## config.mk

```make
export PLATFORM = ihp-sg13g2
export DESIGN_NAME = lda_pipe
export DESIGN_NICKNAME = d
export VERILOG_FILES = /design/src/rtl/lda_pipe.sv
export SDC_FILE = /design/constraint.sdc
export NUM_CORES = 1
export LEC_CHECK = 0
export ABC_AREA = 1
export BUFFER_PORTS_ARGS = -buffer_cell sg13g2_buf_2
export CAP_MARGIN = 15
export CORE_ASPECT_RATIO = 0.8
export CORE_UTILIZATION = 51
export CTS_CLUSTER_DIAMETER = 120
export DETAILED_ROUTE_END_ITERATION = 8
export PLACE_DENSITY = 0.7
export SYNTH_ARGS = -nofsm -noshare
export SYNTH_HDL_FRONTEND = slang
export SYNTH_SLANG_ARGS = --single-unit
export TNS_END_PERCENT = 1
```

## constraint.sdc

```tcl
create_clock -name clk -period 4.4 [get_ports clk]
set_input_delay 1.32 -clock clk [delete_from_list [all_inputs] [get_ports clk]]
set_output_delay 1.32 -clock clk [all_outputs]
set_load 0.1 [all_outputs]
```

## src/rtl/lda_pipe.sv

```systemverilog
// Bresenham line engine: two endpoints in, one pixel per accepted cycle out on a valid/ready plot port.
// Define LDA_CLIP_EN to suppress pixels beyond XMAX/YMAX without stalling the traversal.
module lda_pipe #(
    parameter int XW   = 9,
    parameter int YW   = 8,
    parameter int CW   = 3,
    parameter int XMAX = 319,
    parameter int YMAX = 239
) (
    input  logic          clk,
    input  logic          resetn,
    input  logic          start,
    input  logic [XW-1:0] x0_in,
    input  logic [YW-1:0] y0_in,
    input  logic [XW-1:0] x1_in,
    input  logic [YW-1:0] y1_in,
    input  logic [CW-1:0] colour_in,
    output logic          plot,
    input  logic          plot_ready,
    output logic [XW-1:0] plot_x,
    output logic [YW-1:0] plot_y,
    output logic [CW-1:0] plot_colour,
    output logic          busy,
    output logic          done
);
    localparam int W  = (XW > YW) ? XW : YW;
    localparam int EW = W + 2;

    localparam logic [1:0] S_IDLE  = 2'd0;
    localparam logic [1:0] S_SETUP = 2'd1;
    localparam logic [1:0] S_DRAW  = 2'd2;
    localparam logic [1:0] S_DONE  = 2'd3;

    logic [1:0]           state;
    logic [W-1:0]         lx0, ly0, lx1, ly1;
    logic [CW-1:0]        col;
    logic [W-1:0]         x, y, xe;
    logic [W:0]           dx, dy;
    logic signed [EW-1:0] err;
    logic                 yneg, steep;

    // Setup datapath: fold octants into a shallow, left-to-right traversal.
    logic [W-1:0] dxa, dya, ax0, ay0, ax1, ay1, bx0, by0, bx1, by1;
    logic [W:0]   s_dx, s_dy;
    logic         s_steep, s_swap;

    always_comb begin
        dxa     = (lx1 >= lx0) ? lx1 - lx0 : lx0 - lx1;
        dya     = (ly1 >= ly0) ? ly1 - ly0 : ly0 - ly1;
        s_steep = dya > dxa;
        ax0     = s_steep ? ly0 : lx0;
        ay0     = s_steep ? lx0 : ly0;
        ax1     = s_steep ? ly1 : lx1;
        ay1     = s_steep ? lx1 : ly1;
        s_swap  = ax0 > ax1;
        bx0     = s_swap ? ax1 : ax0;
        by0     = s_swap ? ay1 : ay0;
        bx1     = s_swap ? ax0 : ax1;
        by1     = s_swap ? ay0 : ay1;
        s_dx    = {1'b0, bx1 - bx0};
        s_dy    = {1'b0, (by1 >= by0) ? by1 - by0 : by0 - by1};
    end

    logic [W-1:0]         px, py;
    logic                 vis, adv;
    logic signed [EW-1:0] err_n;

    always_comb begin
        px = steep ? y : x;
        py = steep ? x : y;
`ifdef LDA_CLIP_EN
        vis = (int'(px) <= XMAX) && (int'(py) <= YMAX);
`else
        vis = 1'b1;
`endif
        adv   = (state == S_DRAW) && (plot_ready || !vis);
        err_n = err + $signed({1'b0, dy});
    end

    assign plot        = (state == S_DRAW) && vis;
    assign plot_x      = px[XW-1:0];
    assign plot_y      = py[YW-1:0];
    assign plot_colour = col;
    assign busy        = (state == S_SETUP) || (state == S_DRAW);
    assign done        = (state == S_DONE);

    always_ff @(posedge clk or negedge resetn) begin
        if (!resetn) begin
            state <= S_IDLE;
            lx0   <= '0;
            ly0   <= '0;
            lx1   <= '0;
            ly1   <= '0;
            col   <= '0;
            x     <= '0;
            y     <= '0;
            xe    <= '0;
            dx    <= '0;
            dy    <= '0;
            err   <= '0;
            yneg  <= 1'b0;
            steep <= 1'b0;
        end else begin
            case (state)
                S_IDLE: if (start) begin
                    lx0   <= W'(x0_in);
                    ly0   <= W'(y0_in);
                    lx1   <= W'(x1_in);
                    ly1   <= W'(y1_in);
                    col   <= colour_in;
                    state <= S_SETUP;
                end
                S_SETUP: begin
                    steep <= s_steep;
                    x     <= bx0;
                    y     <= by0;
                    xe    <= bx1;
                    dx    <= s_dx;
                    dy    <= s_dy;
                    err   <= -$signed({1'b0, s_dx >> 1});
                    yneg  <= by0 > by1;
                    state <= S_DRAW;
                end
                S_DRAW: if (adv) begin
                    if (x == xe) begin
                        state <= S_DONE;
                    end else begin
                        x <= x + 1'b1;
                        if (err_n > 0) begin
                            err <= err_n - $signed({1'b0, dx});
                            y   <= yneg ? y - 1'b1 : y + 1'b1;
                        end else begin
                            err <= err_n;
                        end
                    end
                end
                default: if (!start) state <= S_IDLE;
            endcase
        end
    end
endmodule

```

Word level (Yosys, flattened, before mapping)
Cells that the tools add are included.

$add $sub $neg: 13. Order comparisons: 7. Equality and inequality tests: 10. Muxes and demuxes: 30. Reductions and logical operators: 8.

Operators with widths (number): 9-bit two-way mux (18); 9-bit subtractor (5); 9-bit case mux with 2 select lines (2); 11-bit two-way mux (3); 9-bit greater-than comparator (3); 11-bit case mux with 2 select lines (1); 9-bit by 1-bit adder with 9-bit output (second input constant) (2); 9-bit greater-or-equal comparator (2); 8-bit by 8-bit subtractor with 9-bit output (2); 11-bit by 10-bit adder with 11-bit output (1); 11-bit by 1-bit greater-than comparator with 1-bit output (second input constant) (1); 8-bit negation with 11-bit output (1); 11-bit by 10-bit subtractor with 11-bit output (1); 9-bit equality test (1); 9-bit by 1-bit subtractor with 9-bit output (second input constant) (1); 8-bit greater-or-equal comparator (1); 2-bit two-way mux (4); 8-bit two-way mux (1); 4-bit AND reduction (2); 2-bit != test (second input constant) (3); 2-bit case mux with 3 select lines (1); 2-bit equality test (second input constant) (2); 2-bit by 1-bit != test with 1-bit output (second input constant) (2); 4-bit by 1-bit != test with 1-bit output (second input constant) (1); other kinds (7) (7).

Register bits after elaboration: 97. Input bits: 41. Output and inout bits: 23. Logic and storage cells: 82.

Logic depth before layout (Yosys ltp)
Gate-level depths: netlist (run 1).

Depth in word-level cells: 9. Depth in mapped cells: 58. Mapped depth without buffers: 56.

Least setup slack after synthesis (run 1)
Ideal clock, no wire load.

Path type: flip-flop to flip-flop. Start point: reg lx0[1]. End point: reg err[7]. Library setup time: 0.124 ns. Data arrival time: 3.553 ns. Required time: 4.276 ns. Slack: 0.723 ns. Cell stages (with the launch flop): 47. Buffers on the path: 4. Clock period less this slack: 3.677 ns. Cell sequence: dfrbpq_1 > nand2_2 > a21oi_2 > a21oi_2 > nand2_1 > nand2_2 > nand2_2 > nand2_2 > nand2_2 > nand2_2 > buf_8 > o21ai_1 > xnor2_1 > nor2_1 > nor2b_1 > nand2_2 > nand2_2 > nand2_2 > (+11 left out) > nand4_1 > buf_2 > nand2_2 > buf_4 > o21ai_1 > nand2_1 > nand2_2 > or2_1 > nand2_2 > inv_1 > nor2_1 > nand2_2 > nand2b_2 > nand2b_2 > nor2_2 > nand3_1 > nand3_1 > a21oi_1.

Longest elaborated chain between the ends: 9. Elaborated cells on any way between the ends: 13. Those cells by class: 4 x add/sub; 3 x order compare; 6 x mux.

RTL lines: start: declaration (line 35) `logic [W-1:0] lx0, ly0, lx1, ly1;`; start signal: assignment (line 106) `lx0 <= W'(x0_in);`; 9-bit subtractor / 9-bit greater-or-equal comparator (equally long branches) (line 48) `dxa = (lx1 >= lx0) ? lx1 - lx0 : lx0 - lx1;`; 9-bit two-way mux (line 48); 9-bit greater-than comparator (line 50) `s_steep = dya > dxa;`; 9-bit two-way mux (on tied branches) (line 51, 53); 9-bit greater-than comparator (line 55) `s_swap = ax0 > ax1;`; 9-bit two-way mux (on tied branches) (line 58, 56); 9-bit subtractor * (line 60) `s_dx = {1'b0, bx1 - bx0};`; 8-bit negation with 11-bit output * (line 120) `err <= -$signed({1'b0, s_dx >> 1});`; 11-bit case mux with 2 select lines * (line 104) `case (state)`; end signal: assignment (line 120); end signal: assignment (line 130) `err <= err_n - $signed({1'b0, dx});`; end signal: assignment (line 133) `err <= err_n;`; end: declaration (line 39) `logic signed [EW-1:0] err;`.

Mark *: on every way between the ends. The rest lies on a longest branch, timed or not. A chain may end at the register's enable or synchronous reset.

Worst setup path after layout (run 1)
Start point: reg ly1[1]. End point: reg dy[6].

Longest elaborated chain between the ends: 8. Elaborated cells on any way between the ends: 16. Those cells by class: 4 x add/sub; 4 x order compare; 8 x mux.

RTL lines: start: declaration (line 35); start signal: assignment (line 109) `ly1 <= W'(y1_in);`; 8-bit by 8-bit subtractor with 9-bit output / 8-bit greater-or-equal comparator (equally long branches) (line 49) `dya = (ly1 >= ly0) ? ly1 - ly0 : ly0 - ly1;`; 9-bit two-way mux (line 49); 9-bit greater-than comparator (line 50); 9-bit two-way mux (on tied branches) (line 51, 53); 9-bit greater-than comparator (line 55); 9-bit two-way mux (on tied branches) (line 57, 59); 9-bit subtractor / 9-bit greater-or-equal comparator (equally long branches) (line 61) `s_dy = {1'b0, (by1 >= by0) ? by1 - by0 : by0 - by1};`; 9-bit two-way mux * (line 61); end signal: assignment (line 119) `dy <= s_dy;`; end: declaration (line 38) `logic [W:0] dx, dy;`.

Marked as above.

==> results of run 1 <==
==> critical path, delay by kind of cell, from the launching register on <==
kind | cells | cell delay (ps)
AO/OA/AOI/OAI | 4 | 320
buffers and inverters | 7 | 600
XOR/XNOR | 2 | 230
AND/OR/NAND/NOR | 37 | 2810
flip-flops | 1 | 210
==> worst max path at each step <==
stage                  startpoint                  to  slack, ps  cells past startpoint
6_report       ly1[1]$_DFFE_PN0P_   dy[6]$_DFFE_PN0P_         50                     50
5_1_grt        ly1[1]$_DFFE_PN0P_   dy[6]$_DFFE_PN0P_       -270                     52
4_1_cts        ly0[1]$_DFFE_PN0P_  err[7]$_DFFE_PN0P_         30                     53
3_5_place_dp   ly0[1]$_DFFE_PN0P_  err[9]$_DFFE_PN0P_       -110                     50
3_3_place_gp   ly0[1]$_DFFE_PN0P_  err[9]$_DFFE_PN0P_         20                     50
2_1_floorplan  lx0[1]$_DFFE_PN0P_  err[7]$_DFFE_PN0P_        720                     46
==> sequential cells by signal (all words and copies together), names as in the netlist <==
register and flops:
dx 9, lx0 9, dy 8, ly1 8
ly0 8, y 9, err 11, lx1 9
plot_colour 3, state 2, xe 9, steep 1
x 9, yneg 1
==> Yosys cell counts, drive strengths merged, types with 18 or more instances <==
library cell,n,area share (%)
nand2b,22,1.4
buf,56,4.0
o21ai,142,8.6
nand2,271,14
a21oi,125,7.7
xnor2,50,4.9
xor2,28,2.7
a22oi,23,1.7
dfrbpq,96,31
nand3,49,3.0
nor2,163,8.4
nor2b,18,1.1
inv,169,6.6
==> final cells by class <==
cell class	instances	area, um^2	area share, %
Inverter	169	1010	5.60
Multi-Input combinational cell	940	8850	48.9
Sequential cell	96	4720	26.0
Clock buffer	17	749	4.14
Timing Repair Buffer	321	2780	15.4
==> kinds of logic (layout without fill, tap and decap cells) <==
logic type / after synthesis / in the layout / synth area share, %
mux: 12 / 12 / 1.46
simple gates: 550 / 550 / 30.0
xor+xnor: 78 / 78 / 7.58
buf+inv: 225 / 507 / 10.6
flops: 96 / 96 / 31.5
compound gates: 300 / 300 / 18.9
==> metrics by stage <==
stage          cells  setup slack [ps]  cell area [um^2]  hold slack, ps
6_report        1543              53.1             18100             308
3_5_place_dp    1454              -114             16300             303
5_1_grt         1543              -274             18100             326
3_3_place_gp    1454              20.9             16300             304
4_1_cts         1479              33.6             17200             313
2_1_floorplan   1261               723             14900             283
==> metal layers <==
layer   part of all wire, %  vias to the layer above  wire (um)
Metal5               0.0087                        -          3
Metal3                   48                      273      16600
Metal1                    -                     4673          -
Metal2                   48                     4035      16400
Metal4                  4.0                        2       1380
==> timing repair <==
| action | CTS | global route |
|---|---|---|
| pin swaps | 5 | 69 |
| setup buffers | 8 | 65 |
| resized for setup | 4 | 111 |
| endpoints found under the setup margin | 13 | 22 |
==> metrics.yaml, run 1 <==
synth_seq_cells: 96
yosysSeqAreaShare_pct: 31.5
fin_nets: 1586
dp.final_hpwl_um: 27200
routed_wl_um: 34400
grt_pass1_wl_um: 52400
syn-cell-area_um2: 14900
grtUsagemetal3_pct: 18.5
grt_max_degree: 17
portBuffers: 63
final_common_cell: "buf_1"
vias: 8983
drc: 0
end_kind: "flip-flop"
drv_cap: 0
fillers: 1613
setup_viol: 0
tightest_slew_ps: 365
worst_path_max_delay_cell: "dfrbpq_2"
drtIter0Drc: 550
outcome: "finished, violations left"
clkTransAtPathRegs_ps: 30
fin_crit_sh_pct: 98.8
vias_per_cell: 5.82
die_w_um: 226
r2r.worst_path.cells: 50
globalplace.congestion: 0.501
row_count: 40
die_height_um: 188
wl_per_cell_um: 22.3
htree_levels: 4
use_metal4_pct: 0.204
grt_setup_unrepaired: "true"
hold_class: "reg -> reg"
timing.fmax_mhz: 230
dieArea_um2: 42600
clock_latency_ps: 310
drive_above_1_share_pct: 18.7
first_pass_iters: 5
antenna_found_initial: 0
path_common_cell: "nand2_2"
tns_ps: 0
grt_use_metal2_pct: 23.1
cp_data_required_time_ps: 4570
diodes: 0
worst_setup_path_start_kind: "flip-flop"
clockBufferDepth: 2
postCtsHoldBufs: 0
arrival_ps: 4520
syn_area_per_cell_um2: 11.8
fin_skew_ps: 10.9
synth_nets: 1302
hold_depth: 2
drv_fanout: 1
clock-sinks: 96
fin_crit_ps: 4350
crit_type: "reg -> reg"
syn_inst: 1261
synth_cell_types: 33
ys_warn_count: 1
reg2reg_slack_ps: 50
hp-start: "err[10]$_DFFE_PN0P_"
grt.total_usage_pct: 10.4
finalHoldViolCount: 0
drv_slew: 0
route.antenna.remaining_nets: 0
cts_buffers: 17
cts_tree: "built"
syn2layout_area_growth_pct: 21.2
layout_common_cells: "221 x buf_1, 199 x nand2_1, 142 x o21ai_1"
grt_pass1_vias: 8598
grt_overflow_total: 0
clock-root-buffer: "buf_8"
cpPeakStageDelay_ps: 210
critPathMaxFanout: 8
slew-limit-headroom_pct: 85.4
start_util_pct: 51.7
coreArea_um2: 28900
violations: "fanout limit"
busiest_layer: "Metal2"
r2r_start: "ly1[1]$_DFFE_PN0P_"
hold_path_end: "err[10]$_DFFE_PN0P_"
synth-main-ff-cell: "dfrbpq_1"
fin_util_pct: 62.7
r2r-end: "dy[6]$_DFFE_PN0P_"
n_tap_cell: 0
ios: 64
Power of run 1 is left out: the tool's default activity adds up to more than one toggle a clock period on the data nets, which glitch-free logic cannot reach.
==> inputs of run 2 (changes only) <==
Settings changed: ABC_AREA 1 to unset, PLACE_DENSITY 0.7 to 0.69.
Clock period 4.4 ns to 4.6 ns, I/O delays scaled along.
==> metrics.yaml, run 2 <==
crit_type: "reg -> reg"
dieArea_um2: 50400  # +18%
finalHoldViolCount: 0  # unchanged
synth_compound_area_share_pct: 21.5  # +2.6 points
drc: 0  # unchanged
grt.total_usage_pct: 12.1  # +1.8 points
clock_latency_ps: 310  # about the same
reg2reg_slack_ps: 250  # +190 ps
antenna_found_initial: 0  # unchanged
cts_tree: "built"
synth_nets: 1461  # +12%
syn2layout_area_growth_pct: 7.77
synth-simple-area-share_pct: 26.7  # -3.3 points
globalplace.congestion: 0.597  # +19%
drtIter0Drc: 739  # +34%
syn_area_per_cell_um2: 12.9  # +8.7%
dr_wl_metal4_um: 2620  # +90%
hold_class: "reg -> reg"
die_w_um: 247  # +9.0%
fin_skew_ps: 17.8  # +6.89 ps
r2r.worst_path.cells: 24  # -52%
diodes: 0  # unchanged
synth_cell_types: 36  # +9.1%
wl_metal2_um: 20400  # +24%
largest_reg_flops: 11  # unchanged
clock-root-buffer: "buf_8"
violations: "fanout limit"
fillers: 2078  # +29%
htree_levels: 4  # unchanged
grt_pass1_vias: 10628  # +24%
worst_setup_path_start_kind: "flip-flop"
grt_setup_unrepaired: "false"
wl_per_cell_um: 30.6  # +37%
fin_crit_sh_pct: 94.7  # -4.1 points
grt_max_degree: 17  # unchanged
grt_overflow_total: 0  # unchanged
clkTransAtPathRegs_ps: 30  # about the same
drv_cap: 0  # unchanged
synth_top_cell_area_share_pct: 25.7  # -5.8 points
cts_buffers: 17  # unchanged
row_count: 44  # +10%
wl_metal3_um: 23300  # +41%
timing.fmax_mhz: 230  # -0.18%
dp.final_hpwl_um: 37700  # +39%
drv_slew: 0  # unchanged
clockBufferDepth: 2  # unchanged
arrival_ps: 4520  # about the same
clock-sinks: 96  # unchanged
tns_ps: 0  # unchanged
vias_per_cell: 7.04  # +21%
postCtsHoldBufs: 0  # unchanged
synthMuxAreaShare_pct: 11.2  # +9.8 points
outcome: "finished, violations left"
route.antenna.remaining_nets: 0  # unchanged
cp_data_required_time_ps: 4770  # +200 ps
syn-cell-area_um2: 18300  # +22%
synth.top_cells.by_area: "dfrbpq_1 26%, mux2_1 8.7%, o21ai_1 7.8%"
top_layer: "Metal5"
critPathMaxFanout: 8  # unchanged
ys_warn_count: 1  # unchanged
syn_inst: 1420  # +13%
synth-main-ff-cell: "dfrbpq_1"
first_pass_iters: 5  # unchanged
fin_nets: 1572  # -0.88%
synth_comb_area_leader: "simple AND/OR/NAND/NOR gates"
portBuffers: 63  # unchanged
slew-limit-headroom_pct: 75.7  # -9.7 points
yosysTopAreaCell: "dfrbpq_1"
n_tap_cell: 0  # unchanged
synth_seq_cells: 96  # unchanged
ios: 64  # unchanged
fin_crit_ps: 4350  # +7.74 ps
grt_pass1_wl_um: 71600  # +37%
setup_viol: 0  # unchanged
end_kind: "flip-flop"
drv_fanout: 1  # unchanged
hold_depth: 2  # unchanged
synth-xor-area-share_pct: 6.67  # -0.91 points
yosysSeqAreaShare_pct: 25.7  # -5.8 points
tightest_slew_ps: 610  # +244 ps
vias: 10768  # +20%
synth_most_common_cell: "o21ai_1"
die_height_um: 204  # +8.7%
start_util_pct: 52.1  # +0.35 points
synth_commonest_cells: "158 x o21ai_1, 137 x nand2_1, 124 x nor2_1"
coreArea_um2: 35100  # +22%
drive_above_1_share_pct: 6.80  # -12 points
routed_wl_um: 46700  # +36%
layout_common_cells: "158 x o21ai_1, 158 x buf_1, 137 x nand2_1"
regMostFlops: "err"
-- run 2: cell count changes in the layout (fill, tap and decap cells not counted), sizes merged, moves of 19 or more --
cell | previous run | this run
nand2 | 271 | 138
inv | 169 | 59
buf | 338 | 250
mux2 | 12 | 88
nor2 | 163 | 125
a221oi | 4 | 39
a21o | 6 | 38
nor3 | 9 | 34
nand2b | 22 | 43
nand3 | 49 | 68
-- run 2: cell type report --
| type | count | area, um^2 | area share [%] |
|---|---|---|---|
| multi-input combinational | 1124 | 12100 | 61.4 |
| sequential | 96 | 4700 | 23.9 |
| timing repair buffer | 233 | 1830 | 9.30 |
| clock buffer | 17 | 749 | 3.80 |
| inverter | 59 | 323 | 1.64 |
-- run 2: layer usage --
metal,track usage [%],up-vias
Metal5,0.116,-
Metal4,0.471,38
Metal3,21.8,432
Metal2,26.5,5009
Metal1,-,5289
-- run 2: critical path, cell delays in order (launching register included) --
cell and delay (ps):
dfrbpq_1 280, nor2b_2 220, o21ai_1 200, a221oi_1 170, buf_2 140, nand3_1 120, a22oi_1 160, a22oi_1 130
a221oi_1 240, inv_2 70, or4_1 200, nor2_1 140, buf_1 200, buf_1 200, buf_1 210, buf_1 190
mux2_1 240, a21o_1 200, or3_1 180, a221oi_1 190, o21ai_1 90, and4_1 90, mux2_1 120, xor2_1 110
o21ai_1 120
-- run 2: stage by stage --
stage,cells,instance area [um^2],utilization [%],worst slack [ps],hold WS (ps)
global placement,1495,18800,53.5,478,285
finish,1529,19700,56.1,245,298
floorplan,1420,18300,-,901,263
global route,1529,19700,56.1,5.46,317
CTS,1512,19600,55.7,204,297
detailed placement,1495,18800,53.5,279,289
-- run 2: logic make-up after synthesis --
kind of cell,count (synthesis)
xor+xnor,84
simple gates,554
compound gates,386
mux,100
flops,96
buf+inv,200
-- run 2: worst paths after layout --
path	from	end
max	lx0[4]$_DFFE_PN0P_	dy[6]$_DFFE_PN0P_
min	dx[2]$_DFFE_PN0P_	dx[2]$_DFFE_PN0P_
max reg2reg	lx0[4]$_DFFE_PN0P_	dy[6]$_DFFE_PN0P_
min reg2reg	dx[2]$_DFFE_PN0P_	dx[2]$_DFFE_PN0P_
max in group asynchronous	resetn	y[3]$_DFFE_PN0P_
min in group asynchronous	resetn	lx1[5]$_DFFE_PN0P_
-- run 2: repair_timing --
action | 4_1_cts | 5_1_grt
setup endpoints to repair | 0 | 11
setup buffers | 0 | 17
gates resized for setup | 0 | 4
Power of run 2 is left out for the same reason.
==> inputs of run 3 (changes only) <==
--- a/constraint.sdc
+++ b/constraint.sdc
@@ -3,2 +3,2 @@
 set_output_delay 1.38 -clock clk [all_outputs]
-set_load 0.1 [all_outputs]
+set_load 0.01 [all_outputs]
==> metrics.yaml, run 3 (synthesis gave the netlist of run 2 again) <==
placed_cells: 1494  # -0.067%
fin_skew_ps: 20.1  # +2.29 ps
syn2layout_area_growth_pct: 7.65
tightest_slew_ps: 559  # -50.5 ps
fin_crit_sh_pct: 94.8  # +0.13 points
row_count: 44  # unchanged
slew-limit-headroom_pct: 77.7  # +2.0 points
end_kind: "flip-flop"
dr_wl_metal4_um: 2740  # +4.6%
largest_reg_flops: 11  # unchanged
antenna_found_initial: 0  # unchanged
hold_class: "reg -> reg"
n_tap_cell: 0  # unchanged
cts_buffers: 17  # unchanged
die_w_um: 247  # unchanged
drive_above_1_share_pct: 6.75  # -0.057 points
grt_max_degree: 17  # unchanged
portBuffers: 63  # unchanged
crit_type: "reg -> reg"
drv_cap: 0  # unchanged
wl_metal2_um: 20300  # -0.73%
fin_util_pct: 56.0  # -0.062 points
clkTransAtPathRegs_ps: 30  # about the same
violations: "fanout limit"
cp_data_required_time_ps: 4760  # about the same
fin_nets: 1570  # -0.13%
die_height_um: 204  # unchanged
cts_tree: "built"
finalHoldViolCount: 0  # unchanged
regMostFlops: "err"
grt_pass1_wl_um: 71500  # about the same
fillers: 1972  # -5.1%
timing.fmax_mhz: 229  # -0.14%
grt_overflow_total: 0  # unchanged
outcome: "finished, violations left"
coreArea_um2: 35100  # unchanged
r2r.worst_path.cells: 23  # -4.2%
r2r-end: "dy[6]$_DFFE_PN0P_"
dp.final_hpwl_um: 37500  # -0.45%
fin_crit_ps: 4360  # +6.08 ps
grt_pass1_vias: 10663  # +0.33%
first_pass_iters: 5  # unchanged
drv_slew: 0  # unchanged
dieArea_um2: 50400  # unchanged
postCtsHoldBufs: 0  # unchanged
wl_per_cell_um: 30.7  # +0.50%
drc: 0  # unchanged
worst_hold_slack_ps: 295  # -2.97 ps
diodes: 0  # unchanged
wl_metal3_um: 23300  # -0.17%
setup_viol: 0  # unchanged
arrival_ps: 4520  # about the same
clock-root-buffer: "buf_8"
fin_cells: 1527  # -0.13%
worst_setup_path_start_kind: "flip-flop"
hp-start: "xe[4]$_DFFE_PN0P_"
final_common_cell: "o21ai_1"
route.antenna.remaining_nets: 0  # unchanged
critPathMaxFanout: 8  # unchanged
globalplace.congestion: 0.609  # +2.1%
start_util_pct: 52.1  # unchanged
r2r_start: "lx0[4]$_DFFE_PN0P_"
vias_per_cell: 7.16  # +1.6%
routed_wl_um: 46900  # +0.36%
grt.total_usage_pct: 12.1  # about the same
ios: 64  # unchanged
hold_path_end: "xe[4]$_DFFE_PN0P_"
drtIter0Drc: 731  # -1.1%
hold_depth: 2  # unchanged
vias: 10931  # +1.5%
clock-sinks: 96  # unchanged
clock_latency_ps: 320  # about the same
htree_levels: 4  # unchanged
drv_fanout: 1  # unchanged
top_layer: "Metal5"
layout_common_cells: "158 x o21ai_1, 157 x buf_1, 137 x nand2_1"
clockBufferDepth: 2  # unchanged
reg2reg_slack_ps: 240  # about the same
## run 3: cell count changes in the layout (fill, tap and decap cells not counted)
| cell | delta |
|---|---|
| a21oi_1 | +1 |
| a21oi_2 | -1 |
| buf_1 | -1 |
| buf_2 | -1 |
| nor2_1 | -1 |
| nor2_2 | +1 |
| nor2b_1 | -1 |
| nor2b_2 | +1 |
| nor3_1 | +1 |
| nor3_2 | -1 |
## run 3: critical path, cell delays in order (launching register included)
cell and delay, ps:
dfrbpq_1 290, nor2b_2 210, o21ai_1 150, a221oi_1 290, a21oi_1 270, o21ai_1 160
a22oi_1 130, a221oi_1 240, inv_2 70, or4_1 200, nor2_1 110, buf_1 200
buf_1 210, buf_2 180, buf_1 170, mux2_1 250, a21o_1 200, or3_1 180
a221oi_1 180, o21ai_1 100, and4_1 100, mux2_1 120, xor2_1 100, o21ai_1 110
## run 3: final cells by class
cell class	instances	area [um^2]	share of cell area [%]
multi-input combinational	1124	12100	61.4
inverter	59	323	1.64
timing repair buffer	231	1820	9.23
sequential	96	4700	23.9
clock buffer	17	749	3.81
## run 3: metal layers
layer / global-route usage, % / vias up
Metal4: 0.235 / 61
Metal5: 0.164 / -
Metal1: - / 5287
Metal2: 26.6 / 5051
Metal3: 21.9 / 532
## run 3: stage by stage
| stage | worst slack, ps | area, um^2 | TNS, ps |
|---|---|---|---|
| 2_1_floorplan | 901 | 18300 | 0 |
| 3_3_place_gp | 294 | 18800 | 0 |
| 3_5_place_dp | 210 | 18800 | 0 |
| 4_1_cts | 102 | 19500 | 0 |
| 5_1_grt | -30.4 | 19700 | -30.4 |
| 6_report | 239 | 19700 | 0 |
## run 3: worst max-delay path by stage
| stage | from | slack, ps | cells after the start | end |
|---|---|---|---|---|
| floorplan | lx1[6]$_DFFE_PN0P_ | 900 | 25 | err[7]$_DFFE_PN0P_ |
| finish | lx0[4]$_DFFE_PN0P_ | 240 | 23 | dy[6]$_DFFE_PN0P_ |
| global placement | ly0[0]$_DFFE_PN0P_ | 290 | 23 | dy[6]$_DFFE_PN0P_ |
| detailed placement | ly0[0]$_DFFE_PN0P_ | 210 | 23 | dy[6]$_DFFE_PN0P_ |
| global route | lx0[4]$_DFFE_PN0P_ | -30 | 23 | dy[6]$_DFFE_PN0P_ |
| CTS | ly0[0]$_DFFE_PN0P_ | 100 | 23 | dy[6]$_DFFE_PN0P_ |
## run 3: what timing repair did
item / CTS / global route
endpoints found under the hold margin: 0 / 0
setup endpoints to repair: 0 / 16
setup buffers: 0 / 16
gates resized for setup: 0 / 5
Power of run 3 is left out for the same reason.
